==> src/rtl/uart_baud_gen_frac.sv <==
// Fractional UART baud generator: oversample tick every N(+1) clocks, bit tick every OSR oversample ticks.
// Optional fractional divisor enabled by defining BAUD_FRAC_EN.
module uart_baud_gen_frac #(
  parameter int SIZE_BAUD   = 24,
  parameter int FRAC_W      = 4,
  parameter int OSR         = 16,
  parameter int DEFAULT_DIV = 325
) (
  input  logic                 i_clk,
  input  logic                 i_rst,
  input  logic                 i_en,
  input  logic [SIZE_BAUD-1:0] i_div_int,
  input  logic [FRAC_W-1:0]    i_div_frac,
  input  logic                 i_div_load,
  input  logic                 i_resync,
  output logic                 o_os_tick,
  output logic                 o_bit_tick,
  output logic                 o_cfg_err
);

  localparam int                   OS_W    = (OSR > 1) ? $clog2(OSR) : 1;
  localparam logic [OS_W-1:0]      OS_LAST = OS_W'(OSR - 1);
  localparam logic [OS_W-1:0]      OS_ONE  = OS_W'(1);
  localparam logic [SIZE_BAUD-1:0] DIV_RST = SIZE_BAUD'(DEFAULT_DIV);
  localparam logic [SIZE_BAUD-1:0] DIV_MIN = SIZE_BAUD'(2);
  localparam logic [SIZE_BAUD-1:0] CNT_ONE = SIZE_BAUD'(1);
  localparam logic [SIZE_BAUD:0]   ONE_X   = {{SIZE_BAUD{1'b0}}, 1'b1};

  logic [SIZE_BAUD-1:0] per_cnt_r;
  logic [SIZE_BAUD-1:0] div_act_r;
  logic [SIZE_BAUD-1:0] div_shd_r;
  logic [SIZE_BAUD-1:0] shd_int_s;
  logic [OS_W-1:0]      os_cnt_r;
  logic [OS_W-1:0]      os_cnt_nxt_s;
  logic [SIZE_BAUD:0]   term_s;
  logic                 os_tick_r;
  logic                 bit_tick_r;
  logic                 cfg_err_r;
  logic                 cfg_err_s;
  logic                 ext_s;
  logic                 wrap_s;
  logic                 os_last_s;

`ifdef BAUD_FRAC_EN
  logic [FRAC_W-1:0] frac_shd_r;
  logic [FRAC_W-1:0] shd_frac_s;
  logic [FRAC_W-1:0] acc_r;
  logic              ext_r;
  logic [FRAC_W:0]   acc_sum_s;
  logic [FRAC_W:0]   acc_seed_s;

  assign ext_s = ext_r;

  // Fraction for the period about to start, and the accumulator step it causes
  always_comb begin
    shd_frac_s = frac_shd_r;
    if (i_div_load) begin
      shd_frac_s = i_div_frac;
    end else begin
      shd_frac_s = frac_shd_r;
    end
    acc_seed_s = {1'b0, shd_frac_s};
    acc_sum_s  = {1'b0, acc_r} + {1'b0, shd_frac_s};
  end
`else
  logic unused_frac_s;

  assign ext_s         = 1'b0;
  assign unused_frac_s = ^i_div_frac;
`endif

  // Shadow divisor as it will stand after this cycle; illegal divisors clamp to 2
  always_comb begin
    shd_int_s = div_shd_r;
    cfg_err_s = cfg_err_r;
    if (i_div_load) begin
      if (i_div_int < DIV_MIN) begin
        shd_int_s = DIV_MIN;
        cfg_err_s = 1'b1;
      end else begin
        shd_int_s = i_div_int;
        cfg_err_s = 1'b0;
      end
    end else begin
      shd_int_s = div_shd_r;
      cfg_err_s = cfg_err_r;
    end
  end

  // Terminal count compare one bit wider than the divisor, so N-1+E cannot overflow
  always_comb begin
    term_s    = {1'b0, div_act_r} - ONE_X + {{SIZE_BAUD{1'b0}}, ext_s};
    wrap_s    = ({1'b0, per_cnt_r} >= term_s);
    os_last_s = (os_cnt_r == OS_LAST);
    if (os_last_s) begin
      os_cnt_nxt_s = {OS_W{1'b0}};
    end else begin
      os_cnt_nxt_s = os_cnt_r + OS_ONE;
    end
  end

  // Counters, divisor hand-over from shadow to active, and registered ticks
  always_ff @(posedge i_clk) begin
    if (i_rst) begin
      per_cnt_r  <= {SIZE_BAUD{1'b0}};
      os_cnt_r   <= {OS_W{1'b0}};
      div_act_r  <= DIV_RST;
      div_shd_r  <= DIV_RST;
      os_tick_r  <= 1'b0;
      bit_tick_r <= 1'b0;
      cfg_err_r  <= 1'b0;
`ifdef BAUD_FRAC_EN
      frac_shd_r <= {FRAC_W{1'b0}};
      acc_r      <= {FRAC_W{1'b0}};
      ext_r      <= 1'b0;
`endif
    end else begin
      div_shd_r  <= shd_int_s;
      cfg_err_r  <= cfg_err_s;
      os_tick_r  <= 1'b0;
      bit_tick_r <= 1'b0;
`ifdef BAUD_FRAC_EN
      frac_shd_r <= shd_frac_s;
`endif
      if (i_resync) begin
        per_cnt_r <= {SIZE_BAUD{1'b0}};
        os_cnt_r  <= {OS_W{1'b0}};
        div_act_r <= shd_int_s;
`ifdef BAUD_FRAC_EN
        // Cleared accumulator takes its start-of-period step straight away
        {ext_r, acc_r} <= acc_seed_s;
`endif
      end else if (i_en) begin
        if (wrap_s) begin
          per_cnt_r  <= {SIZE_BAUD{1'b0}};
          os_cnt_r   <= os_cnt_nxt_s;
          os_tick_r  <= 1'b1;
          bit_tick_r <= os_last_s;
          div_act_r  <= shd_int_s;
`ifdef BAUD_FRAC_EN
          {ext_r, acc_r} <= acc_sum_s;
`endif
        end else begin
          per_cnt_r <= per_cnt_r + CNT_ONE;
        end
      end else begin
        div_act_r <= shd_int_s;
      end
    end
  end

  assign o_os_tick  = os_tick_r;
  assign o_bit_tick = bit_tick_r;
  assign o_cfg_err  = cfg_err_r;

endmodule

==> config.mk <==
export PLATFORM = asap7
export DESIGN_NAME = uart_baud_gen_frac
export DESIGN_NICKNAME = d
export VERILOG_FILES = /design/src/rtl/uart_baud_gen_frac.sv
export SDC_FILE = /design/constraint.sdc
export NUM_CORES = 1
export LEC_CHECK = 0
export BUFFER_PORTS_ARGS = -buffer_cell BUFx2_ASAP7_75t_R
export CORE_MARGIN = 1
export CORE_UTILIZATION = 35
export CORNER = TC
export DETAILED_ROUTE_END_ITERATION = 10
export RECOVER_POWER = 50
export REMOVE_ABC_BUFFERS = 1
export SLEW_MARGIN = 10
export SYNTH_ARGS = -nofsm -noshare
export SYNTH_HDL_FRONTEND = slang
export SYNTH_SLANG_ARGS = --single-unit
export TNS_END_PERCENT = 20
==> constraint.sdc <==
# times in ps, capacitances in fF
create_clock -name i_clk -period 1540 [get_ports i_clk]
set_input_delay 308 -clock i_clk [delete_from_list [all_inputs] [get_ports i_clk]]
set_output_delay 308 -clock i_clk [all_outputs]
set_load 3 [all_outputs]
# After elaboration in Yosys (flattened, before gate mapping)
# Cells that the tools add are included.
# Widths: inputs -> output; s select.
# totals
regBits	79
latchBits	0
ramBits	0
romBits	0
in_bits	33
output_inout_bits	3
n_memories	0
# classes
addsub	3
n_mul	0
div_mod_pow	0
magnitude_cmp	2
n_eq_ne	2
n_shift	0
muxes	9
bitwise_logic	2
reduce_logical	4
# ops
op	n
$mux 24	6
$ge 24x25->1	1
$sub 24x1->25 const B	1
$add 24x1->24 const B	1
$lt 24x2->1 const B	1
$add 4x1->4 const B	1
$eq 4x4->1 const B	1
$mux 4	1
$reduce_or 4->1	1
$ne 3x1->1 const B	1
$reduce_or 3->1	1
$mux 1	2
$not 1->1	2
$reduce_and 2->1	1
$reduce_or 2->1	1

# Longest topological paths before layout
# Gate-level depths: netlist (run 1).
# logic_depth
ltp_word	6
ltp_mapped	13
mapped_depth_nobuf	11

# Least setup slack after synthesis (run 1)
# No wires, ideal clock.
# synth_timing
kind	input-to-reg
from	in i_en
to	reg per_cnt_r[23]
setup_time_ps	14.9
arrival_time_ps	747.6
t_required_ps	1525.1
setup_slack_ps	777.5
path_stages	11
path_buffers	0
cell_sequence	INVx2 -> OR5x1 -> OR2x2 -> OR5x1 -> OR5x1 -> OR5x1 -> OR3x1 -> OR3x1 -> OR3x1 -> XOR2x2 -> AND2x4
# synth_lines
item	line_no	source
from (decl)	11	input logic i_en,
to (signal assigned)	105	per_cnt_r <= {SIZE_BAUD{1'b0}};
to (signal assigned)	126	per_cnt_r <= {SIZE_BAUD{1'b0}};
to (signal assigned)	135	per_cnt_r <= {SIZE_BAUD{1'b0}};
to (decl)	29	logic [SIZE_BAUD-1:0] per_cnt_r;

==> results of run 1 <==
## how the worst max path moves through the flow
| stage | slack (ps) | start | endpoint |
|---|---|---|---|
| floorplan | 773 | i_en | per_cnt_r[23]$_SDFFE_PP0P_ |
| global placement | 721 | i_en | per_cnt_r[23]$_SDFFE_PP0P_ |
| detailed placement | 718 | i_en | per_cnt_r[23]$_SDFFE_PP0P_ |
| CTS | 792 | i_en | per_cnt_r[23]$_SDFFE_PP0P_ |
| global route | 766 | i_en | per_cnt_r[23]$_SDFFE_PP0P_ |
| finish | 778 | i_en | per_cnt_r[23]$_SDFFE_PP0P_ |
## kinds of logic (layout without fill, tap and decap cells)
group / after synthesis / in the layout
XOR/XNOR: 32 / 32
buffers and inverters: 82 / 90
AND/OR/NAND/NOR: 202 / 202
adder cells (fa/ha/maj): 5 / 5
flip-flops: 79 / 79
AO/OA/AOI/OAI: 98 / 98
## power by group
part | leakage, uW | internal [uW] | switching (uW) | total [uW]
logic | 0.0383 | 9.04 | 8.68 | 17.8
registers | 0.0176 | 63.4 | 2.72 | 66.1
clock network | 0.00163 | 12.8 | 22.0 | 34.8
## state kept, by name, summed over array words and instances (netlist names)
register	cells
o_bit_tick	1
os_cnt_r	4
div_shd_r	24
o_cfg_err	1
div_act_r	24
per_cnt_r	24
o_os_tick	1
## cells in the mapped netlist (7+ instances only)
cell type             count  share of area (%)
AND2x2_ASAP7_75t_R       18                2.5
AND3x1_ASAP7_75t_R       51                7.0
AND4x1_ASAP7_75t_R       12                1.9
AO21x1_ASAP7_75t_R       33                4.6
BUFx2_ASAP7_75t_R        39                4.5
DFFHQNx1_ASAP7_75t_R     79                 36
INVx1_ASAP7_75t_R        42                2.9
NAND2x1_ASAP7_75t_R      40                5.5
NOR2x1_ASAP7_75t_R       13                1.8
OA211x2_ASAP7_75t_R      27                5.0
OA21x2_ASAP7_75t_R        8                1.3
OAI21x1_ASAP7_75t_R      11                2.0
OR2x2_ASAP7_75t_R        14                1.9
OR3x1_ASAP7_75t_R        27                3.7
OR4x1_ASAP7_75t_R        10                1.6
OR5x1_ASAP7_75t_R         7                1.3
XNOR2x2_ASAP7_75t_R      27                6.8
## metal layers
layer	wire length [um]	global-route usage [%]	vias up	share of wire, %
M2	488	13.4	2300	45
M6	0	0	0	0
M5	24	1.85	0	2.2
M7	0	0	-	0
M3	520	10.8	148	48
M1	-	-	1735	-
M4	60	1.92	22	5.5
## metrics by stage
step / util (%) / area, sq um
after global placement: 37.1 / 65.7
after CTS: 37.9 / 67.1
final: 37.8 / 67.1
after global routing: 37.8 / 67.1
after floorplan: - / 60.4
after detailed placement: 37.1 / 65.7
## cell type report
cell class,instances,area [sq um]
fillers,821,110
multi-input cells,337,35.5
flip-flops and latches,79,23.0
well taps,98,2.86
repair buffers,32,2.35
inverters,43,1.88
clock buffers,10,0.991
clock inverters,5,0.423
==> impl_metrics.prom, run 1 <==
# TYPE chip_impl_metric gauge
chip_impl_metric{name="dr_total_vias",unit=""} 4205
chip_impl_metric{name="postCtsHoldBufs",unit=""} 0
chip_impl_metric{name="worst-path-stages",unit=""} 12
chip_impl_metric{name="post-place-ws",unit="ps"} 718
chip_impl_metric{name="maxSlewHeadroom",unit="%"} 26.5
chip_impl_metric{name="reg2reg_setup_slack",unit="ps"} 969
chip_impl_metric{name="setup_ws",unit="ps"} 778
chip_impl_metric{name="layout.nets",unit=""} 535
chip_impl_info{name="timing.critical_path.mode_cell",value="OR5x1_ASAP7_75t_R"} 1
chip_impl_info{name="critical_path_class",value="input pin to register"} 1
chip_impl_metric{name="report.final.hold_viol_count",unit=""} 0
chip_impl_metric{name="power.density_cell_area",unit="nW/um^2"} 1770
chip_impl_metric{name="cts.repair_timing.setup_buffer_count",unit=""} 0
chip_impl_info{name="synth_comb_area_leader",value="simple AND/OR/NAND/NOR gates"} 1
chip_impl_metric{name="number_of_gates_given_a_new_drive_strength_after_cts",unit=""} 0
chip_impl_metric{name="post_route_skew",unit="ps"} 5.07
chip_impl_metric{name="boundaryPins",unit=""} 36
chip_impl_metric{name="synth.avg_cell_area",unit="sq um"} 0.127
chip_impl_metric{name="die_y",unit="um"} 15.4
chip_impl_metric{name="critPathMaxStageDelay",unit="ps"} 64
chip_impl_info{name="min_path_type",value="register to register"} 1
chip_impl_metric{name="reg_clk_slew_reported_paths",unit="ps"} 26
chip_impl_metric{name="drt_pass1_iterations",unit=""} 4
chip_impl_info{name="cpMaxStageDelayCell",value="OR5x1_ASAP7_75t_R"} 1
chip_impl_metric{name="cells_on_worst_reg2reg_path",unit=""} 11
chip_impl_metric{name="max-clock-path-buffers",unit=""} 2
chip_impl_metric{name="grt_usage",unit="%"} 5.74
chip_impl_info{name="final_cell_mix",value="DFFHQNx1_ASAP7_75t_R (79), AND3x1_ASAP7_75t_R (51), INVx1_ASAP7_75t_R (43)"} 1
chip_impl_metric{name="cellLeakagePower",unit="uW"} 0.0575
chip_impl_metric{name="synthXorXnorAreaFrac",unit="%"} 8.11
chip_impl_metric{name="worst_pin_slew",unit="ps"} 235
chip_impl_metric{name="grt_remaining_overflow",unit=""} 0
chip_impl_metric{name="die-area",unit="sq um"} 239
chip_impl_metric{name="cts.sinks",unit=""} 79
chip_impl_metric{name="grt_pass1_wl",unit="um"} 1800
chip_impl_metric{name="maxCapViolCount",unit=""} 0
chip_impl_metric{name="worstPathBufferInverterCount",unit=""} 2
chip_impl_metric{name="clock_tree.htree_level_count",unit=""} 3
chip_impl_metric{name="worst_hold_path.num_cells",unit=""} 1
chip_impl_metric{name="yosysUniqueCellTypes",unit=""} 33
chip_impl_info{name="crit-reg2reg-capture",value="div_act_r[0]$_SDFFE_PP1P_"} 1
chip_impl_metric{name="rows",unit=""} 49
chip_impl_metric{name="gpl.final_weighted_congestion",unit=""} 0.561
chip_impl_info{name="start_kind",value="input pin"} 1
chip_impl_metric{name="start_util",unit="%"} 35.7
chip_impl_metric{name="fin_hold_ws",unit="ps"} 60.4
chip_impl_metric{name="asyncSetResetFlopFracSynth",unit="%"} 0
chip_impl_metric{name="place_inst",unit=""} 589
chip_impl_metric{name="antenna_cells",unit=""} 0
chip_impl_metric{name="synthesis.area",unit="sq um"} 63.3
chip_impl_metric{name="post-route-min-period",unit="ps"} 762
chip_impl_metric{name="routedWlPerCell",unit="um"} 1.81
chip_impl_info{name="min-delay-start",value="div_shd_r[1]$_SDFF_PP0_"} 1
chip_impl_info{name="tritoncts",value="built"} 1
chip_impl_metric{name="yosys.area_share.adder",unit="%"} 1.04
chip_impl_metric{name="worstPathArrival",unit="ps"} 814
chip_impl_metric{name="core_ar",unit="sq um"} 177
chip_impl_metric{name="synthSimpleGateAreaFrac",unit="%"} 29.5
chip_impl_metric{name="antenna_violating_nets_post_route",unit=""} 0
chip_impl_metric{name="first_global_vias",unit=""} 3883
chip_impl_metric{name="yosys_register_bits",unit=""} 79
chip_impl_metric{name="synth-compound-area-share",unit="%"} 17.4
chip_impl_info{name="layout.cells.most_common",value="DFFHQNx1_ASAP7_75t_R"} 1
chip_impl_metric{name="yosys_warnings",unit=""} 1
chip_impl_info{name="synth_top_flop_cell",value="DFFHQNx1_ASAP7_75t_R"} 1
chip_impl_metric{name="max_freq",unit="MHz"} 1310
chip_impl_metric{name="period_share",unit="%"} 49.5
chip_impl_metric{name="drive_above_1_share",unit="%"} 30.8
chip_impl_metric{name="detail_route.iter0.violations",unit=""} 130
chip_impl_metric{name="worst-endpoint-required",unit="ps"} 1592
chip_impl_metric{name="routed_wirelength",unit="um"} 1090
chip_impl_metric{name="maxSlewViolCount",unit=""} 0
chip_impl_info{name="status",value="finished clean"} 1
chip_impl_metric{name="totalNegativeSetupSlack",unit="ps"} 0
chip_impl_metric{name="fin_cells",unit=""} 604
chip_impl_info{name="rsz0062_at_grt",value="false"} 1
chip_impl_metric{name="syn-instance-count",unit=""} 498
chip_impl_metric{name="port_buffers",unit=""} 31
chip_impl_metric{name="die-width",unit="um"} 15.4
chip_impl_metric{name="vias_per_cell",unit=""} 6.96
chip_impl_info{name="worstPathCellList",value="BUFx2, INVx1, OR5x1, OR2x2, OR5x1, OR5x1, OR5x1, OR3x1, OR3x1, OR3x1, XOR2x2, AND2x4"} 1
chip_impl_metric{name="drt_drc_violations_left",unit=""} 0
chip_impl_metric{name="crit_path_max_fanout",unit=""} 6
chip_impl_metric{name="place_hpwl",unit="um"} 832
chip_impl_metric{name="syn_to_final_growth",unit="%"} 5.94
chip_impl_metric{name="synth_sequential_area_ratio",unit="%"} 36.4
chip_impl_info{name="hold_end",value="div_shd_r[1]$_SDFF_PP0_"} 1
chip_impl_metric{name="setup_violations",unit=""} 0
chip_impl_info{name="critical_path.reg2reg.startpoint",value="div_act_r[5]$_SDFFE_PP0P_"} 1
chip_impl_metric{name="grt_max_degree",unit=""} 41
chip_impl_info{name="ctsRootBufferMaster",value="BUFx4_ASAP7_75t_R"} 1
chip_impl_info{name="critical_path.endpoint_type",value="register"} 1
chip_impl_metric{name="clk_latency",unit="ps"} 66
chip_impl_metric{name="vdd_drop_max",unit="V"} 0.000427
chip_impl_metric{name="p_total",unit="uW"} 119
chip_impl_metric{name="numCtsBuffers",unit=""} 9
chip_impl_info{name="path_delay_family",value="simple AND/OR/NAND/NOR gates"} 1
Note: power is estimated with default switching activity, not from simulation.
==> run 2: changes to the inputs <==
- clock period: 1540 -> 670 ps (I/O delays scaled with it)
==> run 2 against run 1 <==
  * Flip-flop and latch count stayed put
  * Clock power increased to 3.4 times the previous value
  * Register-to-register slack worse by 850 ps
  * Setup slack got worse by 670 ps
  * Non-clock buffer count is 2 higher
  * Largest cell class unchanged
  * Largest power group unchanged
  * Highest routed layer unchanged
==> impl_metrics.prom, run 2 (synthesis results as in run 1) <==
# TYPE chip_impl_metric gauge
chip_impl_info{name="status",value="finished clean"} 1
chip_impl_metric{name="cts.sinks",unit=""} 79
chip_impl_metric{name="routedWlPerCell",unit="um"} 1.78
chip_impl_metric{name="power.density_cell_area",unit="nW/um^2"} 4550
chip_impl_metric{name="numCtsBuffers",unit=""} 9
chip_impl_metric{name="die-area",unit="sq um"} 239
chip_impl_metric{name="report.final.hold_viol_count",unit=""} 0
chip_impl_metric{name="worstPathArrival",unit="ps"} 615
chip_impl_info{name="tritoncts",value="built"} 1
chip_impl_metric{name="drt_pass1_iterations",unit=""} 3
chip_impl_info{name="worst_setup_path_startpoint",value="i_en"} 1
chip_impl_info{name="rsz0062_at_grt",value="false"} 1
chip_impl_info{name="worstPathCellList",value="BUFx2, INVx2, OR5x1, OR2x2, OR5x1, OR5x1, OR5x1, OR3x1, OR3x1, OR3x1, XOR2x2, AND2x4"} 1
chip_impl_metric{name="period_share",unit="%"} 84.1
chip_impl_info{name="critical_path.reg2reg.startpoint",value="div_act_r[5]$_SDFFE_PP0P_"} 1
chip_impl_info{name="min_path_type",value="register to register"} 1
chip_impl_metric{name="grt_pass1_wl",unit="um"} 1750
chip_impl_metric{name="vdd_drop_max",unit="V"} 0.00145
chip_impl_metric{name="number_of_gates_given_a_new_drive_strength_after_cts",unit=""} 0
chip_impl_metric{name="reg2reg_setup_slack",unit="ps"} 119
chip_impl_metric{name="totalNegativeSetupSlack",unit="ps"} 0
chip_impl_info{name="critical_path_class",value="input pin to register"} 1
chip_impl_metric{name="boundaryPins",unit=""} 36
chip_impl_info{name="ctsRootBufferMaster",value="BUFx4_ASAP7_75t_R"} 1
chip_impl_info{name="crit-reg2reg-capture",value="div_act_r[15]$_SDFFE_PP0P_"} 1
chip_impl_info{name="path_delay_family",value="simple AND/OR/NAND/NOR gates"} 1
chip_impl_metric{name="die_y",unit="um"} 15.4
chip_impl_metric{name="worst_hold_path.num_cells",unit=""} 1
chip_impl_metric{name="max-clock-path-buffers",unit=""} 2
chip_impl_metric{name="drive_above_1_share",unit="%"} 31.3
chip_impl_metric{name="max_freq",unit="MHz"} 1770
chip_impl_metric{name="grt_usage",unit="%"} 5.59
chip_impl_metric{name="worst-endpoint-required",unit="ps"} 722
chip_impl_metric{name="place_inst",unit=""} 591
chip_impl_metric{name="core_ar",unit="sq um"} 177
chip_impl_metric{name="grt_remaining_overflow",unit=""} 0
chip_impl_metric{name="first_global_vias",unit=""} 3844
chip_impl_metric{name="grt_max_degree",unit=""} 41
chip_impl_metric{name="p_total",unit="uW"} 311
chip_impl_metric{name="fin_cells",unit=""} 606
chip_impl_metric{name="antenna_violating_nets_post_route",unit=""} 0
chip_impl_metric{name="gpl.final_weighted_congestion",unit=""} 0.556
chip_impl_metric{name="maxSlewHeadroom",unit="%"} 25.4
chip_impl_metric{name="post_route_skew",unit="ps"} 5.06
chip_impl_metric{name="cells_on_worst_reg2reg_path",unit=""} 11
chip_impl_info{name="hold_end",value="div_shd_r[1]$_SDFF_PP0_"} 1
chip_impl_metric{name="dpl-instance-area",unit="sq um"} 65.8
chip_impl_info{name="critical_path.endpoint_type",value="register"} 1
chip_impl_metric{name="die-width",unit="um"} 15.4
chip_impl_metric{name="detail_route.iter0.violations",unit=""} 64
chip_impl_info{name="start_kind",value="input pin"} 1
chip_impl_metric{name="critPathMaxStageDelay",unit="ps"} 58
chip_impl_metric{name="routed_wirelength",unit="um"} 1080
chip_impl_metric{name="clk_latency",unit="ps"} 65
chip_impl_metric{name="reg_clk_slew_reported_paths",unit="ps"} 25
chip_impl_metric{name="maxSlewViolCount",unit=""} 0
chip_impl_metric{name="fin_hold_ws",unit="ps"} 60.8
chip_impl_metric{name="drt_drc_violations_left",unit=""} 0
chip_impl_metric{name="cts.repair_timing.setup_buffer_count",unit=""} 0
chip_impl_metric{name="dr_total_vias",unit=""} 4181
chip_impl_metric{name="layout.nets",unit=""} 537
chip_impl_info{name="reg.largest.list",value="div_act_r x24, div_shd_r x24, per_cnt_r x24"} 1
chip_impl_metric{name="cellLeakagePower",unit="uW"} 0.0596
chip_impl_metric{name="postCtsHoldBufs",unit=""} 0
chip_impl_info{name="final_cell_mix",value="DFFHQNx1_ASAP7_75t_R (79), AND3x1_ASAP7_75t_R (51), INVx1_ASAP7_75t_R (42)"} 1
chip_impl_metric{name="design_area",unit="sq um"} 68.4
chip_impl_metric{name="rows",unit=""} 49
chip_impl_metric{name="start_util",unit="%"} 35.7
chip_impl_metric{name="port_buffers",unit=""} 31
chip_impl_metric{name="worstPathBufferInverterCount",unit=""} 2
chip_impl_metric{name="vias_per_cell",unit=""} 6.90
chip_impl_info{name="cpMaxStageDelayCell",value="OR5x1_ASAP7_75t_R"} 1
chip_impl_metric{name="clock_tree.htree_level_count",unit=""} 3
chip_impl_metric{name="setup_violations",unit=""} 0
chip_impl_metric{name="worst_pin_slew",unit="ps"} 239
chip_impl_metric{name="syn_to_final_growth",unit="%"} 8.11
chip_impl_metric{name="place_hpwl",unit="um"} 830
chip_impl_info{name="timing.critical_path.mode_cell",value="OR5x1_ASAP7_75t_R"} 1
chip_impl_metric{name="antenna_cells",unit=""} 0
chip_impl_info{name="layout.cells.most_common",value="DFFHQNx1_ASAP7_75t_R"} 1
chip_impl_metric{name="crit_path_max_fanout",unit=""} 6
chip_impl_info{name="min-delay-start",value="div_shd_r[1]$_SDFF_PP0_"} 1
chip_impl_metric{name="maxCapViolCount",unit=""} 0
chip_impl_metric{name="post-route-min-period",unit="ps"} 563
==> run 2: cell types whose count changed in the layout (fill, tap and decap cells not counted) <==
cell                      delta
INVx1_ASAP7_75t_R            -1
CKINVDCx5p33_ASAP7_75t_R     +1
BUFx3_ASAP7_75t_R            +2
INVx5_ASAP7_75t_R            -2
INVx3_ASAP7_75t_R            -3
BUFx24_ASAP7_75t_R           +2
INVx2_ASAP7_75t_R            +1
BUFx10_ASAP7_75t_R           +2
==> run 2: worst max-delay path by stage <==
stage	end	cells after the start	slack [ps]
floorplan	per_cnt_r[23]$_SDFFE_PP0P_	11	77
global placement	per_cnt_r[23]$_SDFFE_PP0P_	12	37
detailed placement	per_cnt_r[23]$_SDFFE_PP0P_	12	35
CTS	per_cnt_r[23]$_SDFFE_PP0P_	12	109
global route	div_act_r[13]$_SDFFE_PP0P_	11	95
finish	per_cnt_r[23]$_SDFFE_PP0P_	12	107
==> run 2: stage by stage <==
step,worst slack [ps],utilization (%)
2_1_floorplan,77.0,-
3_3_place_gp,37.4,37.2
3_5_place_dp,35.4,37.2
4_1_cts,109,38.6
5_1_grt,94.7,38.6
6_report,107,38.6
==> run 2: power by group <==
part | switching (uW) | internal [uW]
sequential | 6.27 | 146
clock | 49.4 | 68.7
combinational | 20.0 | 20.9
total | 75.7 | 235
==> run 2: routing by layer <==
layer / global-route usage (%) / vias up / wire length, um
M1: - / 1739 / -
M3: 10.3 / 158 / 509
M4: 1.96 / 23 / 72
M6: 0 / 0 / 0
M5: 1.86 / 0 / 24
M2: 13.2 / 2261 / 473
M7: 0 / - / 0
==> run 2: area by class of cell <==
type / count / area, sq um
multi-input combinational: 337 / 35.5
clock buffer: 14 / 2.27
inverter: 43 / 1.90
timing repair buffer: 34 / 2.52
tap: 98 / 2.86
sequential: 79 / 23.0
fill: 845 / 109
clock inverter: 1 / 0.321
==> run 3: changes to the inputs <==
- ABC_AREA: unset -> 1
- clock period: 670 -> 550 ps (I/O delays scaled with it)
==> run 3 against run 2 <==
  * Register-to-register slack got worse by 71 ps
  * Routed wire length rose by 22%
  * First-iteration DRC count rose by 27%
  * Via count rose by 21%
  * Clock power fell by 8%
  * Setup slack got worse by 58 ps
  * Highest routed layer unchanged
==> impl_metrics.prom, run 3 <==
# TYPE chip_impl_metric gauge
chip_impl_metric{name="max_freq",unit="MHz"} 1990
chip_impl_metric{name="maxSlewHeadroom",unit="%"} 40.3
chip_impl_info{name="synth_top_flop_cell",value="DFFHQNx1_ASAP7_75t_R"} 1
chip_impl_metric{name="reg_clk_slew_reported_paths",unit="ps"} 28
chip_impl_metric{name="cellLeakagePower",unit="uW"} 0.0757
chip_impl_info{name="tritoncts",value="built"} 1
chip_impl_info{name="synth_area_leaders",value="DFFHQNx1_ASAP7_75t_R (28%), NAND2x1_ASAP7_75t_R (8.6%), NOR2x1_ASAP7_75t_R (8.2%)"} 1
chip_impl_metric{name="postCtsHoldBufs",unit=""} 0
chip_impl_metric{name="drt_pass1_iterations",unit=""} 3
chip_impl_metric{name="post_route_skew",unit="ps"} 4.99
chip_impl_metric{name="utilization",unit="%"} 38.0
chip_impl_metric{name="synth_top_area_share",unit="%"} 28.2
chip_impl_metric{name="layout.nets",unit=""} 724
chip_impl_info{name="synth_top_cell_by_area",value="DFFHQNx1_ASAP7_75t_R"} 1
chip_impl_info{name="worst_setup_path_startpoint",value="div_act_r[1]$_SDFFE_PP0P_"} 1
chip_impl_metric{name="setup_violations",unit=""} 0
chip_impl_metric{name="grt_usage",unit="%"} 5.68
chip_impl_metric{name="clk_latency",unit="ps"} 67
chip_impl_metric{name="antenna_cells",unit=""} 0
chip_impl_metric{name="numCtsBuffers",unit=""} 9
chip_impl_metric{name="reg2reg_setup_slack",unit="ps"} 48
chip_impl_metric{name="synth_sequential_area_ratio",unit="%"} 28.2
chip_impl_metric{name="gpl.final_weighted_congestion",unit=""} 0.545
chip_impl_metric{name="first_global_vias",unit=""} 5017
chip_impl_metric{name="die-area",unit="sq um"} 299
chip_impl_metric{name="vdd_drop_max",unit="V"} 0.00157
chip_impl_metric{name="syn-instance-count",unit=""} 669
chip_impl_metric{name="core_ar",unit="sq um"} 230
chip_impl_metric{name="place_hpwl",unit="um"} 1040
chip_impl_metric{name="worst_hold_path.num_cells",unit=""} 3
chip_impl_info{name="min_path_type",value="register to register"} 1
chip_impl_info{name="synthMostInstantiatedCell",value="INVx1_ASAP7_75t_R"} 1
chip_impl_metric{name="totalNegativeSetupSlack",unit="ps"} 0
chip_impl_metric{name="yosysUniqueCellTypes",unit=""} 35
chip_impl_metric{name="grt_pass1_wl",unit="um"} 2230
chip_impl_metric{name="start_util",unit="%"} 35.5
chip_impl_metric{name="maxSlewViolCount",unit=""} 0
chip_impl_metric{name="period_share",unit="%"} 91.2
chip_impl_info{name="status",value="finished clean"} 1
chip_impl_metric{name="boundaryPins",unit=""} 36
chip_impl_metric{name="report.final.hold_viol_count",unit=""} 0
chip_impl_info{name="synth_commonest_cells",value="INVx1_ASAP7_75t_R (88), NAND2x1_ASAP7_75t_R (80), DFFHQNx1_ASAP7_75t_R (79), NOR2x1_ASAP7_75t_R (77), AOI21x1_ASAP7_75t_R (52)"} 1
chip_impl_metric{name="grt_remaining_overflow",unit=""} 0
chip_impl_metric{name="grt_max_degree",unit=""} 44
chip_impl_info{name="critical_path_sink",value="per_cnt_r[5]$_SDFFE_PP0P_"} 1
chip_impl_metric{name="fin_cells",unit=""} 808
chip_impl_metric{name="asyncSetResetFlopFracSynth",unit="%"} 0
chip_impl_metric{name="rows",unit=""} 56
chip_impl_metric{name="port_buffers",unit=""} 31
chip_impl_info{name="ctsRootBufferMaster",value="BUFx4_ASAP7_75t_R"} 1
chip_impl_metric{name="drt_drc_violations_left",unit=""} 0
chip_impl_metric{name="worst_pin_slew",unit="ps"} 191
chip_impl_metric{name="power.density_cell_area",unit="nW/um^2"} 4100
chip_impl_info{name="critical_path_class",value="register to register"} 1
chip_impl_metric{name="vias_per_cell",unit=""} 6.26
chip_impl_metric{name="cts.sinks",unit=""} 79
chip_impl_metric{name="cells_on_worst_reg2reg_path",unit=""} 15
chip_impl_info{name="reg.largest.list",value="div_act_r x24, div_shd_r x24, per_cnt_r x24"} 1
chip_impl_metric{name="drive_above_1_share",unit="%"} 23.7
chip_impl_metric{name="detail_route.iter0.violations",unit=""} 81
chip_impl_info{name="critical_path.reg2reg.startpoint",value="div_act_r[1]$_SDFFE_PP0P_"} 1
chip_impl_metric{name="place_inst",unit=""} 792
chip_impl_metric{name="syn_to_final_growth",unit="%"} 7.03
chip_impl_metric{name="die_y",unit="um"} 17.3
chip_impl_metric{name="max-clock-path-buffers",unit=""} 2
chip_impl_metric{name="cts.repair_timing.setup_buffer_count",unit=""} 0
chip_impl_info{name="start_kind",value="register"} 1
chip_impl_info{name="critical_path.endpoint_type",value="register"} 1
chip_impl_metric{name="post-route-min-period",unit="ps"} 502
chip_impl_info{name="crit-reg2reg-capture",value="per_cnt_r[5]$_SDFFE_PP0P_"} 1
chip_impl_metric{name="routed_wirelength",unit="um"} 1320
chip_impl_metric{name="die-width",unit="um"} 17.3
chip_impl_metric{name="synthesis.area",unit="sq um"} 81.7
chip_impl_info{name="rsz0062_at_grt",value="false"} 1
chip_impl_metric{name="worstPathArrival",unit="ps"} 555
chip_impl_metric{name="antenna_violating_nets_post_route",unit=""} 0
chip_impl_metric{name="crit_path_max_fanout",unit=""} 25
chip_impl_metric{name="number_of_gates_given_a_new_drive_strength_after_cts",unit=""} 0
chip_impl_metric{name="yosys_register_bits",unit=""} 79
chip_impl_metric{name="synth.avg_cell_area",unit="sq um"} 0.122
chip_impl_metric{name="maxCapViolCount",unit=""} 0
chip_impl_metric{name="yosys_warnings",unit=""} 1
chip_impl_info{name="layout.cells.most_common",value="INVx1_ASAP7_75t_R"} 1
chip_impl_metric{name="clock_tree.htree_level_count",unit=""} 3
chip_impl_metric{name="worst-endpoint-required",unit="ps"} 604
chip_impl_info{name="final_cell_mix",value="INVx1_ASAP7_75t_R (89), NAND2x1_ASAP7_75t_R (81), DFFHQNx1_ASAP7_75t_R (79)"} 1
chip_impl_metric{name="routedWlPerCell",unit="um"} 1.63
chip_impl_metric{name="dr_total_vias",unit=""} 5062
[run 3: cell families after synthesis]
group | Yosys count | synth area share, %
AND/OR/NAND/NOR | 305 | 39.4
XOR/XNOR | 31 | 6.08
flip-flops | 79 | 28.2
buffers and inverters | 117 | 7.72
adder cells (fa/ha/maj) | 1 | 0.161
AO/OA/AOI/OAI | 136 | 18.5
[run 3: routing by layer]
layer	global-route usage [%]	routed length, um	up-vias
M5	1.36	28	0
M2	13.5	611	2750
M6	0	0	0
M4	1.80	53	26
M7	0	0	-
M3	11.1	625	109
M1	-	-	2177
[run 3: metrics by stage]
step / hold slack, ps / instance area [sq um] / worst slack, ps / power (uW)
global route: 70.8 / 87.5 / 20.9 / 372
floorplan: 65.7 / 79.4 / 49.7 / 244
finish: 68.3 / 87.5 / 48.2 / 359
detailed placement: 68.3 / 85.7 / 62.2 / 258
global placement: 68.8 / 85.7 / 64.8 / 258
CTS: 68.6 / 87.6 / 58.1 / 363
[run 3: worst min-delay path by stage]
stage	slack, ps	endpoint	from
finish	68	div_act_r[1]$_SDFFE_PP0P_	div_shd_r[1]$_SDFF_PP0_
global placement	69	div_act_r[1]$_SDFFE_PP0P_	div_shd_r[1]$_SDFF_PP0_
global route	71	per_cnt_r[15]$_SDFFE_PP0P_	per_cnt_r[15]$_SDFFE_PP0P_
CTS	69	div_act_r[1]$_SDFFE_PP0P_	div_shd_r[1]$_SDFF_PP0_
floorplan	66	div_act_r[1]$_SDFFE_PP0P_	div_shd_r[1]$_SDFF_PP0_
detailed placement	68	div_act_r[1]$_SDFFE_PP0P_	div_shd_r[1]$_SDFF_PP0_
[run 3: area by class of cell]
cell class,instances,area (sq um)
Tap cell,112,3.27
Clock inverter,6,0.860
Fill cell,1204,143
Sequential cell,79,23.0
Timing Repair Buffer,37,2.95
Clock buffer,10,1.04
Inverter,91,4.01
Multi-Input combinational cell,473,52.3
[run 3: report_power, final]
group / internal [uW] / switching (uW) / total [uW]
Clock: 40.2 / 68.6 / 109
Combinational: 26.2 / 41.8 / 68.1
Sequential: 176 / 5.92 / 182
Total: 242 / 116 / 359
[run 3: critical path, cell delays in order, from the launching register on]
cell	delay, ps
DFFHQNx1_ASAP7_75t_R	66
NAND2x1_ASAP7_75t_R	35
NOR2x2_ASAP7_75t_R	34
NAND2x2_ASAP7_75t_R	32
NOR2x2_ASAP7_75t_R	32
NAND2x1_ASAP7_75t_R	26
NOR2x1_ASAP7_75t_R	20
AOI21x1_ASAP7_75t_R	19
OAI21x1_ASAP7_75t_R	20
NAND2x2_ASAP7_75t_R	20
NOR2x2_ASAP7_75t_R	20
NAND2x2_ASAP7_75t_R	20
NOR2x2_ASAP7_75t_R	20
OAI21x1_ASAP7_75t_R	36
BUFx10_ASAP7_75t_R	40
AND3x4_ASAP7_75t_R	33
